**src/rtl/mem_access_unit.sv**
```systemverilog
// mem_access_unit -- MEM-stage initiator for the core's data memory.
// Takes one LOAD/STORE/PUSH/POP at a time over valid/ready, owns the stack
// pointer, drives registered strobes/address/data to the memory, captures
// read data one cycle after the strobe is sampled and returns a one-cycle
// response pulse with a fault flag.
//
// Ports:
//   clk, rst                      clock, async active-high reset
//   i_req_valid / o_req_ready     request handshake (ready only when idle)
//   i_op, i_en32, i_addr, i_wdata request: op (00 LD,01 ST,10 PUSH,11 POP),
//                                 32-bit pair select, address, write data
//   o_memRead, o_memWrite         registered memory strobes
//   o_en32, o_address, o_data     registered width, address, write data
//   i_mem_data                    memory read data (valid cycle after strobe)
//   o_resp_valid, o_rdata, o_error response pulse, load data, fault flag
//   o_sp                          current stack pointer
module mem_access_unit #(
  parameter logic [31:0] P_SP_RESET    = 32'h000FFFFF,
  parameter logic [31:0] P_STACK_LIMIT = 32'h000F0000,
  parameter logic [31:0] P_MEM_TOP     = 32'h000FFFFF
) (
  input  logic        clk,
  input  logic        rst,
  input  logic        i_req_valid,
  output logic        o_req_ready,
  input  logic [1:0]  i_op,
  input  logic        i_en32,
  input  logic [31:0] i_addr,
  input  logic [31:0] i_wdata,
  output logic        o_memRead,
  output logic        o_memWrite,
  output logic        o_en32,
  output logic [31:0] o_address,
  output logic [31:0] o_data,
  input  logic [31:0] i_mem_data,
  output logic        o_resp_valid,
  output logic [31:0] o_rdata,
  output logic        o_error,
  output logic [31:0] o_sp
);

  localparam logic [1:0] OP_LOAD  = 2'b00;
  localparam logic [1:0] OP_STORE = 2'b01;
  localparam logic [1:0] OP_PUSH  = 2'b10;
  localparam logic [1:0] OP_POP   = 2'b11;

  typedef enum logic [2:0] {S_IDLE, S_ACCESS, S_CAPTURE, S_FAULT, S_RESP} state_t;

  state_t      state, state_nxt;
  logic [1:0]  op_q;
  logic        fault_q;
  logic        accept;
  logic        req_rd;
  logic [32:0] size;
  logic [32:0] sp_ext;
  logic [32:0] pop_sum;
  logic [31:0] acc_addr;
  logic        acc_fault;
  logic [31:0] sp_nxt;

  assign o_req_ready = (state == S_IDLE);
  assign accept      = i_req_valid && o_req_ready;
  assign req_rd      = (i_op == OP_LOAD) || (i_op == OP_POP);

  // Stack math is done 33 bits wide so limit checks never wrap.
  assign size    = i_en32 ? 33'd2 : 33'd1;
  assign sp_ext  = {1'b0, o_sp};
  assign pop_sum = sp_ext + size;

  always_comb begin
    acc_addr  = i_addr;
    acc_fault = 1'b0;
    sp_nxt    = o_sp;
    case (i_op)
      OP_LOAD, OP_STORE: begin
        acc_fault = (i_addr > P_MEM_TOP) || (i_en32 && (i_addr == 32'd0));
      end
      OP_PUSH: begin
        acc_addr  = o_sp;
        // SP - size + 1 < limit, rearranged to avoid underflow
        acc_fault = (sp_ext + 33'd1) < (size + {1'b0, P_STACK_LIMIT});
        sp_nxt    = o_sp - size[31:0];
      end
      default: begin // POP
        acc_addr  = pop_sum[31:0];
        acc_fault = pop_sum > {1'b0, P_SP_RESET};
        sp_nxt    = pop_sum[31:0];
      end
    endcase
  end

  always_comb begin
    state_nxt = state;
    case (state)
      S_IDLE:    if (accept) state_nxt = acc_fault ? S_FAULT : S_ACCESS;
      S_ACCESS:  state_nxt = ((op_q == OP_LOAD) || (op_q == OP_POP)) ? S_CAPTURE : S_RESP;
      S_CAPTURE: state_nxt = S_RESP;
      S_FAULT:   state_nxt = S_RESP;
      S_RESP:    state_nxt = S_IDLE;
      default:   state_nxt = S_IDLE;
    endcase
  end

  always_ff @(posedge clk or posedge rst) begin
    if (rst) begin
      state        <= S_IDLE;
      op_q         <= OP_LOAD;
      fault_q      <= 1'b0;
      o_memRead    <= 1'b0;
      o_memWrite   <= 1'b0;
      o_en32       <= 1'b0;
      o_address    <= '0;
      o_data       <= '0;
      o_resp_valid <= 1'b0;
      o_rdata      <= '0;
      o_error      <= 1'b0;
      o_sp         <= P_SP_RESET;
    end else begin
      state        <= state_nxt;
      // strobes and the response pulse are single-cycle by construction
      o_memRead    <= 1'b0;
      o_memWrite   <= 1'b0;
      o_resp_valid <= 1'b0;
      o_error      <= 1'b0;
      if (accept) begin
        op_q      <= i_op;
        fault_q   <= acc_fault;
        o_en32    <= i_en32;
        o_address <= acc_addr;
        o_data    <= i_wdata;
        if (!acc_fault) begin
          o_memRead  <= req_rd;
          o_memWrite <= !req_rd;
          o_sp       <= sp_nxt;
        end
      end
      // memory drives data only in CAPTURE; sampling elsewhere could latch Z
      if (state == S_CAPTURE) o_rdata <= i_mem_data;
      if (state_nxt == S_RESP) begin
        o_resp_valid <= 1'b1;
        o_error      <= fault_q;
      end
    end
  end

endmodule

```
**config.mk**
```make
export PLATFORM = asap7
export DESIGN_NAME = mem_access_unit
export DESIGN_NICKNAME = d
export VERILOG_FILES = /design/src/rtl/mem_access_unit.sv
export SDC_FILE = /design/constraint.sdc
export NUM_CORES = 1
export LEC_CHECK = 0
export BUFFER_PORTS_ARGS = -buffer_cell BUFx2_ASAP7_75t_R
export CAP_MARGIN = 10
export CORE_MARGIN = 1
export CORE_UTILIZATION = 55
export CORNER = TC
export CTS_CLUSTER_DIAMETER = 40
export DETAILED_ROUTE_END_ITERATION = 7
export HOLD_SLACK_MARGIN = 2.0
export PLACE_DENSITY_LB_ADDON = 0.3
export SLEW_MARGIN = 5
export SYNTH_ARGS = -nofsm -noshare
export SYNTH_HDL_FRONTEND = slang
export SYNTH_SLANG_ARGS = --single-unit
```
**constraint.sdc**
```tcl
# times in ps, capacitances in fF
create_clock -name clk -period 770 [get_ports clk]
set_clock_uncertainty 5 [all_clocks]
set_input_delay 115.5 -clock clk [delete_from_list [all_inputs] [get_ports clk]]
set_output_delay 115.5 -clock clk [all_outputs]
set_load 0.5 [all_outputs]
```
==> results of run 1 <==
## worst max path at each step
stage	startpoint	to	slack [ps]
final	o_sp[0]	o_sp[1]	122
after global placement	o_sp[0]	o_sp[1]	150
after CTS	o_sp[0]	o_sp[1]	135
after floorplan	rst	o_sp[0]	92
after detailed placement	o_sp[0]	o_sp[1]	142
after global routing	o_sp[0]	o_sp[1]	115
## metrics by stage
step	instance area, um2	setup slack, ps	cells	utilization
after floorplan	132	91.6	1080	-
after global placement	147	150	1360	0.658
after detailed placement	147	142	1360	0.658
after CTS	153	135	1392	0.685
after global routing	154	115	1393	0.687
final	154	122	1393	0.687
## kinds of logic (layout without fill, tap and decap cells)
kind of cell | Yosys count | in the layout | synth area share
XOR/XNOR | 54 | 54 | 0.0717
other | 1 | 138 | 0.000348
AND/OR/NAND/NOR | 294 | 294 | 0.214
buffers and inverters | 225 | 428 | 0.0966
flip-flops | 138 | 138 | 0.416
AO/OA/AOI/OAI | 231 | 231 | 0.201
## Yosys cell counts, types with 24 or more instances
master / number / area share
OA21x2: 88 / 0.072
XNOR2x2: 29 / 0.037
DFFASRHQNx1: 138 / 0.42
XNOR2x1: 24 / 0.033
OR3x1: 38 / 0.026
AO21x1: 58 / 0.040
AND3x1: 55 / 0.038
OA211x2: 28 / 0.026
OR2x2: 45 / 0.031
NAND2x1: 65 / 0.045
BUFx2: 67 / 0.039
INVx1: 153 / 0.053
## where the power goes
part	switching, W	leakage [nW]	internal [W]
Sequential	0.0000825	25.9	0.000351
Combinational	0.000228	82.2	0.000279
Clock	0.000103	7.10	0.000104
## final cells by class
class,count,share of cell area
tie,138,0.0393
multi-input combinational,579,0.398
tap,110,0.0209
clock inverter,14,0.0170
inverter,153,0.0439
sequential,138,0.340
timing repair buffer,243,0.118
clock buffer,18,0.0224
## state kept, by name, indices dropped and copies added, names as in the netlist
signal,count
o_sp,32
o_data,32
o_en32,1
o_memRead,1
fault_q,1
op_q,2
state,2
o_address,32
o_error,1
o_rdata,32
o_resp_valid,1
o_memWrite,1
## routing by layer
metal  up-vias  global-route usage  part of all wire
M7           -                   0                 0
M6           0                   0                 0
M5           0              0.0388             0.047
M4         162              0.0274              0.13
M3         840               0.232              0.48
M2        5254               0.290              0.35
M1        3597                   -                 -
==> out/qor.txt, run 1 <==
Status -> finished, final reports clean
CTS root buffer -> BUFx4
Post-CTS setup buffers -> 0
Final GP Congestion -> 0.559
Synth async-reset ratio -> 1.00
Tightest Pin Transition -> 217 ps
Final ANT Viol Nets -> 0
WP data required -> 829 ps
Via Count -> 9,853
Syn avg cell area -> 0.133 um2
Global Route Usage Sum -> 0.119
Die X-Extent -> 17.1 um
Die outline height -> 17.1 um
Final net count -> 1,372
Setup Total Neg Slack -> 0 ps
Final period util -> 0.841
Io pins -> 236
Power Total -> 0.00115 W
Yosys reg bits -> 138
Layout cell share with drive strength beyond 1 -> 0.387
Row count -> 55
Worst Hold Class -> input pin to asynchronous set/reset pin
Reg-to-reg endpoint -> o_sp[1]
Setup crit end kind -> flip-flop
Peak supply drop -> 3.21 mV
DR iter-0 viols -> 326
Final number of setup-violating endpoints -> 0
Port Buffers -> 235
Critical path launch point type -> flip-flop
Max cap viols -> 0
Synth warn -> 1
Hold buffers post-CTS -> 0
M2 wire length -> 1.02 mm
Leakage power figure -> 115 nW
TritonCTS Buffers -> 17
WL M3 -> 1.41 mm
Largest delay share family, worst path -> simple AND/OR/NAND/NOR gates
Max_slew headroom -> 0.321
Register area share after synthesis -> 0.416
Post_cts resized -> 0
Worst Path Class, Setup -> flip-flop to flip-flop
Mapped Area -> 126 um2
CORE AREA -> 224 um2
Per-cell routed wire length -> 2.11 um
Main flop type after synthesis -> DFFASRHQNx1
WP buf/inv -> 0
Min Tclk post-route -> 648 ps
Largest net degree at the start of global routing -> 84
Grt total ovfl -> 0
Final hold slack -> 47.1 ps
Fill cell count -> 1,218
Commonest cells after routing, fill and taps aside -> BUFx2, INVx1, DFFASRHQNx1, TIEHIx1, OA21x2
TritonCTS clock tree -> built
Critical path depth in cells -> 9
Sink Count -> 138
Reg2Reg Launch Point -> o_sp[0]
Most common cell after layout, fill and taps aside -> BUFx2
H-tree depth -> 4
Slowest CP cell -> DFFASRHQNx1
Drt pass-1 iters -> 4
Mapped Cells -> 943
Number of diodes -> 0
Multi-input logic area -> 61.1 um2
Vias/cell -> 7.07
M4 wire len -> 374 um
Initial Util -> 0.561
R2R Setup Slk -> 122 ps
Crit-path max FO -> 34
Routed WL -> 2.94 mm
Worst EP arrival -> 707 ps
# DRC -> 0
Die ar. -> 293 um2
Netlist cell types -> 40
Clock buffer depth -> 2
Max Slew Vio Count -> 0
Worst-Skew Late Latency -> 85 ps
Reg2Reg Depth -> 9
Slowest stage delay, CP -> 99 ps
Area delta synth->final -> 22.3%
Hold Violations, Final -> 0
FMAX -> 1540 MHz
Register area -> 52.3 um2
RSZ-0062 raised after global routing -> no
Worst-path cell chain -> OR5x1 -> OR4x1 -> OR3x1 -> OR3x1 -> XNOR2x1 -> OR5x1 -> OR4x2 -> OA211x2 -> XNOR2x2
Vias in the first global route -> 8,773
Register clock-pin slew on the reported worst setup and hold paths -> 18 ps
Post-detail-place hpwl -> 2.18 mm
First-pass GRT wire length -> 4.60 mm
Pwr Density -> 7470 nW/um2
(Power assumes the default switching activity.)
==> run 2, diff against run 1 <==
- ABC_AREA: not set -> 1
- clock period: 770 -> 640 ps (I/O delays scaled with it)
==> out/qor.txt, run 2 <==
Status -> finished, final reports clean (unchanged)
Reg2Reg Depth -> 15 (was 9)
Netlist cell types -> 40 (unchanged)
R2R Setup Slk -> 72 ps (was 122 ps)
Setup Total Neg Slack -> 0 ps (unchanged)
Worst Hold Class -> input pin to flip-flop (was input pin to asynchronous set/reset pin)
Final period util -> 0.888 (was 0.841)
CTS root buffer -> BUFx4 (unchanged)
Row count -> 59 (was 55)
Setup crit end kind -> flip-flop (unchanged)
Max_slew headroom -> 0.255 (was 0.321)
Global Route Usage Sum -> 0.125 (was 0.119)
Hold buffers post-CTS -> 0 (unchanged)
Worst EP arrival -> 628 ps (was 707 ps)
Pwr Density -> 8860 nW/um2 (was 7470 nW/um2)
Vias in the first global route -> 9,820 (was 8,773)
Number of diodes -> 0 (unchanged)
Most common cell after layout, fill and taps aside -> BUFx2 (unchanged)
Max Slew Vio Count -> 0 (unchanged)
Peak supply drop -> 3.86 mV (was 3.21 mV)
Register area share after synthesis -> 0.369 (was 0.416)
H-tree depth -> 4 (unchanged)
Final GP Congestion -> 0.624 (was 0.559)
WHS Endpoint -> o_rdata[18]
Largest net degree at the start of global routing -> 67 (was 84)
Fill cell count -> 1,409 (was 1,218)
Commonest cells after routing, fill and taps aside -> BUFx2, INVx1, DFFASRHQNx1, TIEHIx1, NOR2x1 (was BUFx2, INVx1, DFFASRHQNx1, TIEHIx1, OA21x2)
Crit-path max FO -> 35 (was 34)
Post_cts resized -> 0 (unchanged)
FMAX -> 1760 MHz (was 1540 MHz)
Register clock-pin slew on the reported worst setup and hold paths -> 19 ps (was 18 ps)
Drt pass-1 iters -> 6 (was 4)
TritonCTS Buffers -> 17 (unchanged)
Initial Util -> 0.556 (was 0.561)
RSZ-0062 raised after global routing -> no (unchanged)
Area delta synth->final -> 18.5% (was 22.3%)
Max cap viols -> 0 (unchanged)
Die ar. -> 326 um2 (was 293 um2)
Vias/cell -> 7.03 (was 7.07)
Tightest Pin Transition -> 238 ps (was 217 ps)
Mapped Area -> 142 um2 (was 126 um2)
Post-detail-place hpwl -> 2.62 mm (was 2.18 mm)
Final number of setup-violating endpoints -> 0 (unchanged)
Worst Path Class, Setup -> flip-flop to flip-flop (unchanged)
Via Count -> 10,900 (was 9,853)
Min-delay src -> i_mem_data[18]
Dominant cell type by area after synthesis -> DFFASRHQNx1 (unchanged)
DR iter-0 viols -> 290 (was 326)
Final net count -> 1,525 (was 1,372)
Main flop type after synthesis -> DFFASRHQNx1 (unchanged)
Worst-path cell chain -> NOR2x1 -> NAND2x2 -> NOR2x1 -> NAND2x2 -> OAI21x1 -> NAND2x1 -> OAI21x1 -> NOR2x1 -> NAND2x1 -> OAI21x1 -> OAI21x1 -> NOR2x2 -> INVx8 -> NOR2x1 -> AO21x2 (was OR5x1 -> OR4x1 -> OR3x1 -> OR3x1 -> XNOR2x1 -> OR5x1 -> OR4x2 -> OA211x2 -> XNOR2x2)
Min Tclk post-route -> 568 ps (was 648 ps)
Slowest CP cell -> DFFASRHQNx1 (unchanged)
Area share of the largest cell type after synthesis -> 0.369 (was 0.416)
TritonCTS clock tree -> built (unchanged)
CORE AREA -> 255 um2 (was 224 um2)
Die outline height -> 18.0 um (was 17.1 um)
Grt total ovfl -> 0 (unchanged)
Io pins -> 236 (unchanged)
Leakage power figure -> 116 nW (was 115 nW)
Yosys reg bits -> 138 (unchanged)
Worst-Skew Late Latency -> 90 ps (was 85 ps)
Per-cell routed wire length -> 2.21 um (was 2.11 um)
Largest cells by area after synthesis -> DFFASRHQNx1, NOR2x1, NAND2x1 (was DFFASRHQNx1, OA21x2, INVx1)
Slowest stage delay, CP -> 107 ps (was 99 ps)
Reg2Reg Launch Point -> o_sp[15] (was o_sp[0])
Layout cell share with drive strength beyond 1 -> 0.324 (was 0.387)
Port Buffers -> 235 (unchanged)
Synth async-reset ratio -> 1.00 (unchanged)
Hold Violations, Final -> 0 (unchanged)
Critical path launch point type -> flip-flop (unchanged)
Mapped Cells -> 1,102 (was 943)
Die X-Extent -> 18.0 um (was 17.1 um)
Reg-to-reg endpoint -> o_sp[1] (unchanged)
Routed WL -> 3.44 mm (was 2.94 mm)
Hold path depth -> 2
Synth warn -> 1 (unchanged)
Post-CTS setup buffers -> 0 (unchanged)
First-pass GRT wire length -> 5.19 mm (was 4.60 mm)
Syn avg cell area -> 0.129 um2 (was 0.133 um2)
Sink Count -> 138 (unchanged)
Final hold slack -> 23.4 ps (was 47.1 ps)
Most numerous cell in the Yosys netlist -> INVx1 (unchanged)
WP data required -> 700 ps (was 829 ps)
Most frequent cells after synthesis -> INVx1, DFFASRHQNx1, NOR2x1 (was INVx1, DFFASRHQNx1, OA21x2)
Clock buffer depth -> 2 (unchanged)
# DRC -> 0 (unchanged)
Final ANT Viol Nets -> 0 (unchanged)
run 2: worst max path at each step:
| stage | start | endpoint | slack [ps] |
|---|---|---|---|
| after floorplan | i_en32 | o_sp[31] | 205 |
| after CTS | o_sp[15] | o_sp[1] | 87 |
| after global routing | o_sp[15] | o_sp[1] | 56 |
| after global placement | o_sp[15] | o_sp[3] | 107 |
| after detailed placement | o_sp[15] | o_sp[1] | 95 |
| final | o_sp[15] | o_sp[1] | 72 |
run 2: logic make-up (layout without fill, tap and decap cells):
kind of cell / count (synthesis) / after routing / synth area share
DFF: 138 / 138 / 0.369
other: 1 / 138 / 0.000309
AOI/OAI and AO/OA: 255 / 255 / 0.195
buffers and inverters: 252 / 449 / 0.108
and+or+nand+nor: 418 / 418 / 0.285
xor gates and xnor gates: 38 / 38 / 0.0432
run 2: area by class of cell:
| cell class | instances | area [um2] | area share |
|---|---|---|---|
| clock inverter | 14 | 2.83 | 0.0168 |
| tap | 118 | 3.44 | 0.0205 |
| inverter | 175 | 8.00 | 0.0477 |
| clock buffer | 18 | 3.44 | 0.0205 |
| tie | 138 | 6.04 | 0.0359 |
| sequential | 138 | 52.3 | 0.311 |
| timing repair buffer | 242 | 17.8 | 0.106 |
| multi-input combinational | 711 | 74.1 | 0.441 |
run 2: routing by layer:
| layer | routed length (um) | vias up | track usage | share of wire |
|---|---|---|---|---|
| M7 | 0 | - | 0 | 0 |
| M6 | 0 | 0 | 0 | 0 |
| M5 | 138 | 6 | 0.0342 | 0.040 |
| M4 | 536 | 160 | 0.0378 | 0.16 |
| M3 | 1610 | 916 | 0.246 | 0.47 |
| M2 | 1150 | 5826 | 0.297 | 0.34 |
| M1 | - | 4021 | - | - |
run 2: worst max-delay path: cells and delay by family, from the launching register on:
| family | cells | cell delay [ps] |
|---|---|---|
| AO/OA/AOI/OAI | 5 | 91 |
| buffers and inverters | 1 | 43 |
| flip-flops | 1 | 107 |
| AND/OR/NAND/NOR | 9 | 271 |
run 2: metrics by stage:
stage / util / area [um2] / std cells / worst slack (ps) / power (W)
2_1_floorplan: - / 148 / 1239 / 205 / 0.00108
3_3_place_gp: 0.635 / 162 / 1522 / 107 / 0.00123
3_5_place_dp: 0.635 / 162 / 1522 / 94.6 / 0.00124
4_1_cts: 0.660 / 168 / 1554 / 86.8 / 0.00149
5_1_grt: 0.660 / 168 / 1554 / 56.0 / 0.00154
6_report: 0.660 / 168 / 1554 / 71.8 / 0.00149
run 2: power breakdown:
group	switching [W]	internal, W
combinational	0.000357	0.000362
sequential	0.000104	0.000414
clock	0.000125	0.000126
total	0.000586	0.000902
==> run 3, diff against run 2 <==
- CTS_BUF_LIST: not set -> BUFx4_ASAP7_75t_R BUFx8_ASAP7_75t_R BUFx16f_ASAP7_75t_R
==> out/qor.txt, run 3 (synthesized netlist as in run 2, its figures left out) <==
TritonCTS clock tree -> built (unchanged)
R2R Setup Slk -> 68 ps (was 72 ps)
Register area -> 52.3 um2 (unchanged)
# DRC -> 0 (unchanged)
Multi-input logic area -> 74.1 um2 (unchanged)
Largest net degree at the start of global routing -> 67 (unchanged)
Max Slew Vio Count -> 0 (unchanged)
TritonCTS Buffers -> 17 (unchanged)
M2 wire length -> 1.17 mm (was 1.15 mm)
Reg2Reg Launch Point -> o_sp[15] (unchanged)
Clock buffer depth -> 2 (unchanged)
WP data required -> 719 ps (was 700 ps)
Area delta synth->final -> 21.2% (was 18.5%)
Layout cell share with drive strength beyond 1 -> 0.335 (was 0.324)
Max cap viols -> 0 (unchanged)
Tightest Pin Transition -> 241 ps (was 238 ps)
Crit-path max FO -> 35 (unchanged)
Post_cts resized -> 0 (unchanged)
Initial Util -> 0.556 (unchanged)
Leakage power figure -> 121 nW (was 116 nW)
Worst EP arrival -> 651 ps (was 628 ps)
Final number of setup-violating endpoints -> 0 (unchanged)
CORE AREA -> 255 um2 (unchanged)
M4 wire len -> 534 um (was 536 um)
Hold buffers post-CTS -> 0 (unchanged)
Grt total ovfl -> 0 (unchanged)
Global Route Usage Sum -> 0.127 (was 0.125)
Pwr Density -> 9190 nW/um2 (was 8860 nW/um2)
Worst-Skew Late Latency -> 111 ps (was 90 ps)
Min Tclk post-route -> 572 ps (was 568 ps)
Place WS -> 94.6 ps (unchanged)
FMAX -> 1750 MHz (was 1760 MHz)
RSZ-0062 raised after global routing -> no (unchanged)
Die outline height -> 18.0 um (unchanged)
Routed WL -> 3.53 mm (was 3.44 mm)
Setup Total Neg Slack -> 0 ps (unchanged)
Drt pass-1 iters -> 5 (was 6)
H-tree depth -> 4 (unchanged)
Status -> finished, final reports clean (unchanged)
Setup crit end kind -> flip-flop (unchanged)
Critical path launch point type -> flip-flop (unchanged)
Via Count -> 11,100 (was 10,900)
Post-CTS setup buffers -> 0 (unchanged)
WL M3 -> 1.67 mm (was 1.61 mm)
Setup WS post-layout -> 68.2 ps (was 71.8 ps)
Fill cell count -> 1,378 (was 1,409)
Die ar. -> 326 um2 (unchanged)
Final net count -> 1,550 (was 1,525)
Max_slew headroom -> 0.247 (was 0.255)
Vias/cell -> 7.03 (about the same)
Worst Hold Class -> input pin to flip-flop (unchanged)
Worst Path Class, Setup -> flip-flop to flip-flop (unchanged)
Io pins -> 236 (unchanged)
Peak supply drop -> 4.31 mV (was 3.86 mV)
DR iter-0 viols -> 273 (was 290)
Post-detail-place hpwl -> 2.62 mm (unchanged)
Most common cell after layout, fill and taps aside -> BUFx2 (unchanged)
Number of diodes -> 0 (unchanged)
Reg-to-reg endpoint -> o_sp[1] (unchanged)
CTS root buffer -> BUFx4 (unchanged)
CP Launch Point -> o_sp[15] (unchanged)
Vias in the first global route -> 9,906 (was 9,820)
First-pass GRT wire length -> 5.25 mm (was 5.19 mm)
Die X-Extent -> 18.0 um (unchanged)
Hold Violations, Final -> 0 (unchanged)
Final ANT Viol Nets -> 0 (unchanged)
Register clock-pin slew on the reported worst setup and hold paths -> 15 ps (was 19 ps)
Reg2Reg Depth -> 15 (unchanged)
Commonest cells after routing, fill and taps aside -> BUFx2, INVx1, DFFASRHQNx1, TIEHIx1, NOR2x1 (unchanged)
Port Buffers -> 235 (unchanged)
Final period util -> 0.893 (was 0.888)
CP endpoint -> o_sp[1] (unchanged)
Row count -> 59 (unchanged)
Per-cell routed wire length -> 2.23 um (was 2.21 um)
Sink Count -> 138 (unchanged)
Final GP Congestion -> 0.624 (unchanged)
[run 3: through the flow]
stage | utilization | instance area (um2) | std cells | hold slack (ps) | power, W
2_1_floorplan | - | 148 | 1239 | 50.0 | 0.00108
3_3_place_gp | 0.635 | 162 | 1522 | 52.0 | 0.00123
3_5_place_dp | 0.635 | 162 | 1522 | 52.3 | 0.00124
4_1_cts | 0.667 | 170 | 1554 | 3.78 | 0.00157
5_1_grt | 0.674 | 172 | 1579 | 2.02 | 0.00163
6_report | 0.674 | 172 | 1579 | 4.27 | 0.00158
[run 3: layout make-up]
class | count | area share
tie | 138 | 0.0352
clock buffer | 18 | 0.0311
timing repair buffer | 267 | 0.114
clock inverter | 14 | 0.0165
tap | 118 | 0.0200
sequential | 138 | 0.305
multi-input combinational | 711 | 0.432
inverter | 175 | 0.0466
[run 3: where the power goes]
part           leakage, nW  switching, W  internal, W
combinational         86.9      0.000360     0.000365
clock                 10.4      0.000139     0.000195
sequential            24.1      0.000104     0.000415
[run 3: critical path, stage by stage, from the launching register on]
cell         delay [ps]
DFFASRHQNx1         108
NOR2x1               45
NAND2x2              32
NOR2x1               23
NAND2x2              22
OAI21x1              14
NAND2x1              29
OAI21x1              18
NOR2x1               14
NAND2x1              11
OAI21x1              16
OAI21x1              21
NOR2x2               71
INVx8                43
NOR2x1               22
AO21x2               21
[run 3: routing by layer]
layer | global-route usage | vias to the layer above | share of wire
M7 | 0 | - | 0
M6 | 0 | 0 | 0.00057
M5 | 0.0370 | 8 | 0.043
M4 | 0.0402 | 176 | 0.15
M3 | 0.248 | 947 | 0.47
M2 | 0.300 | 5896 | 0.33
M1 | - | 4071 | -
[run 3: how the worst min path moves through the flow]
stage / slack, ps / to / startpoint / cells after the start
after floorplan: 50 / fault_q / fault_q / 1
after global placement: 52 / fault_q / fault_q / 1
after detailed placement: 52 / fault_q / fault_q / 1
after CTS: 4 / o_rdata[18] / i_mem_data[18] / 2
after global routing: 2 / o_rdata[4] / i_mem_data[4] / 2
final: 4 / o_rdata[4] / i_mem_data[4] / 2
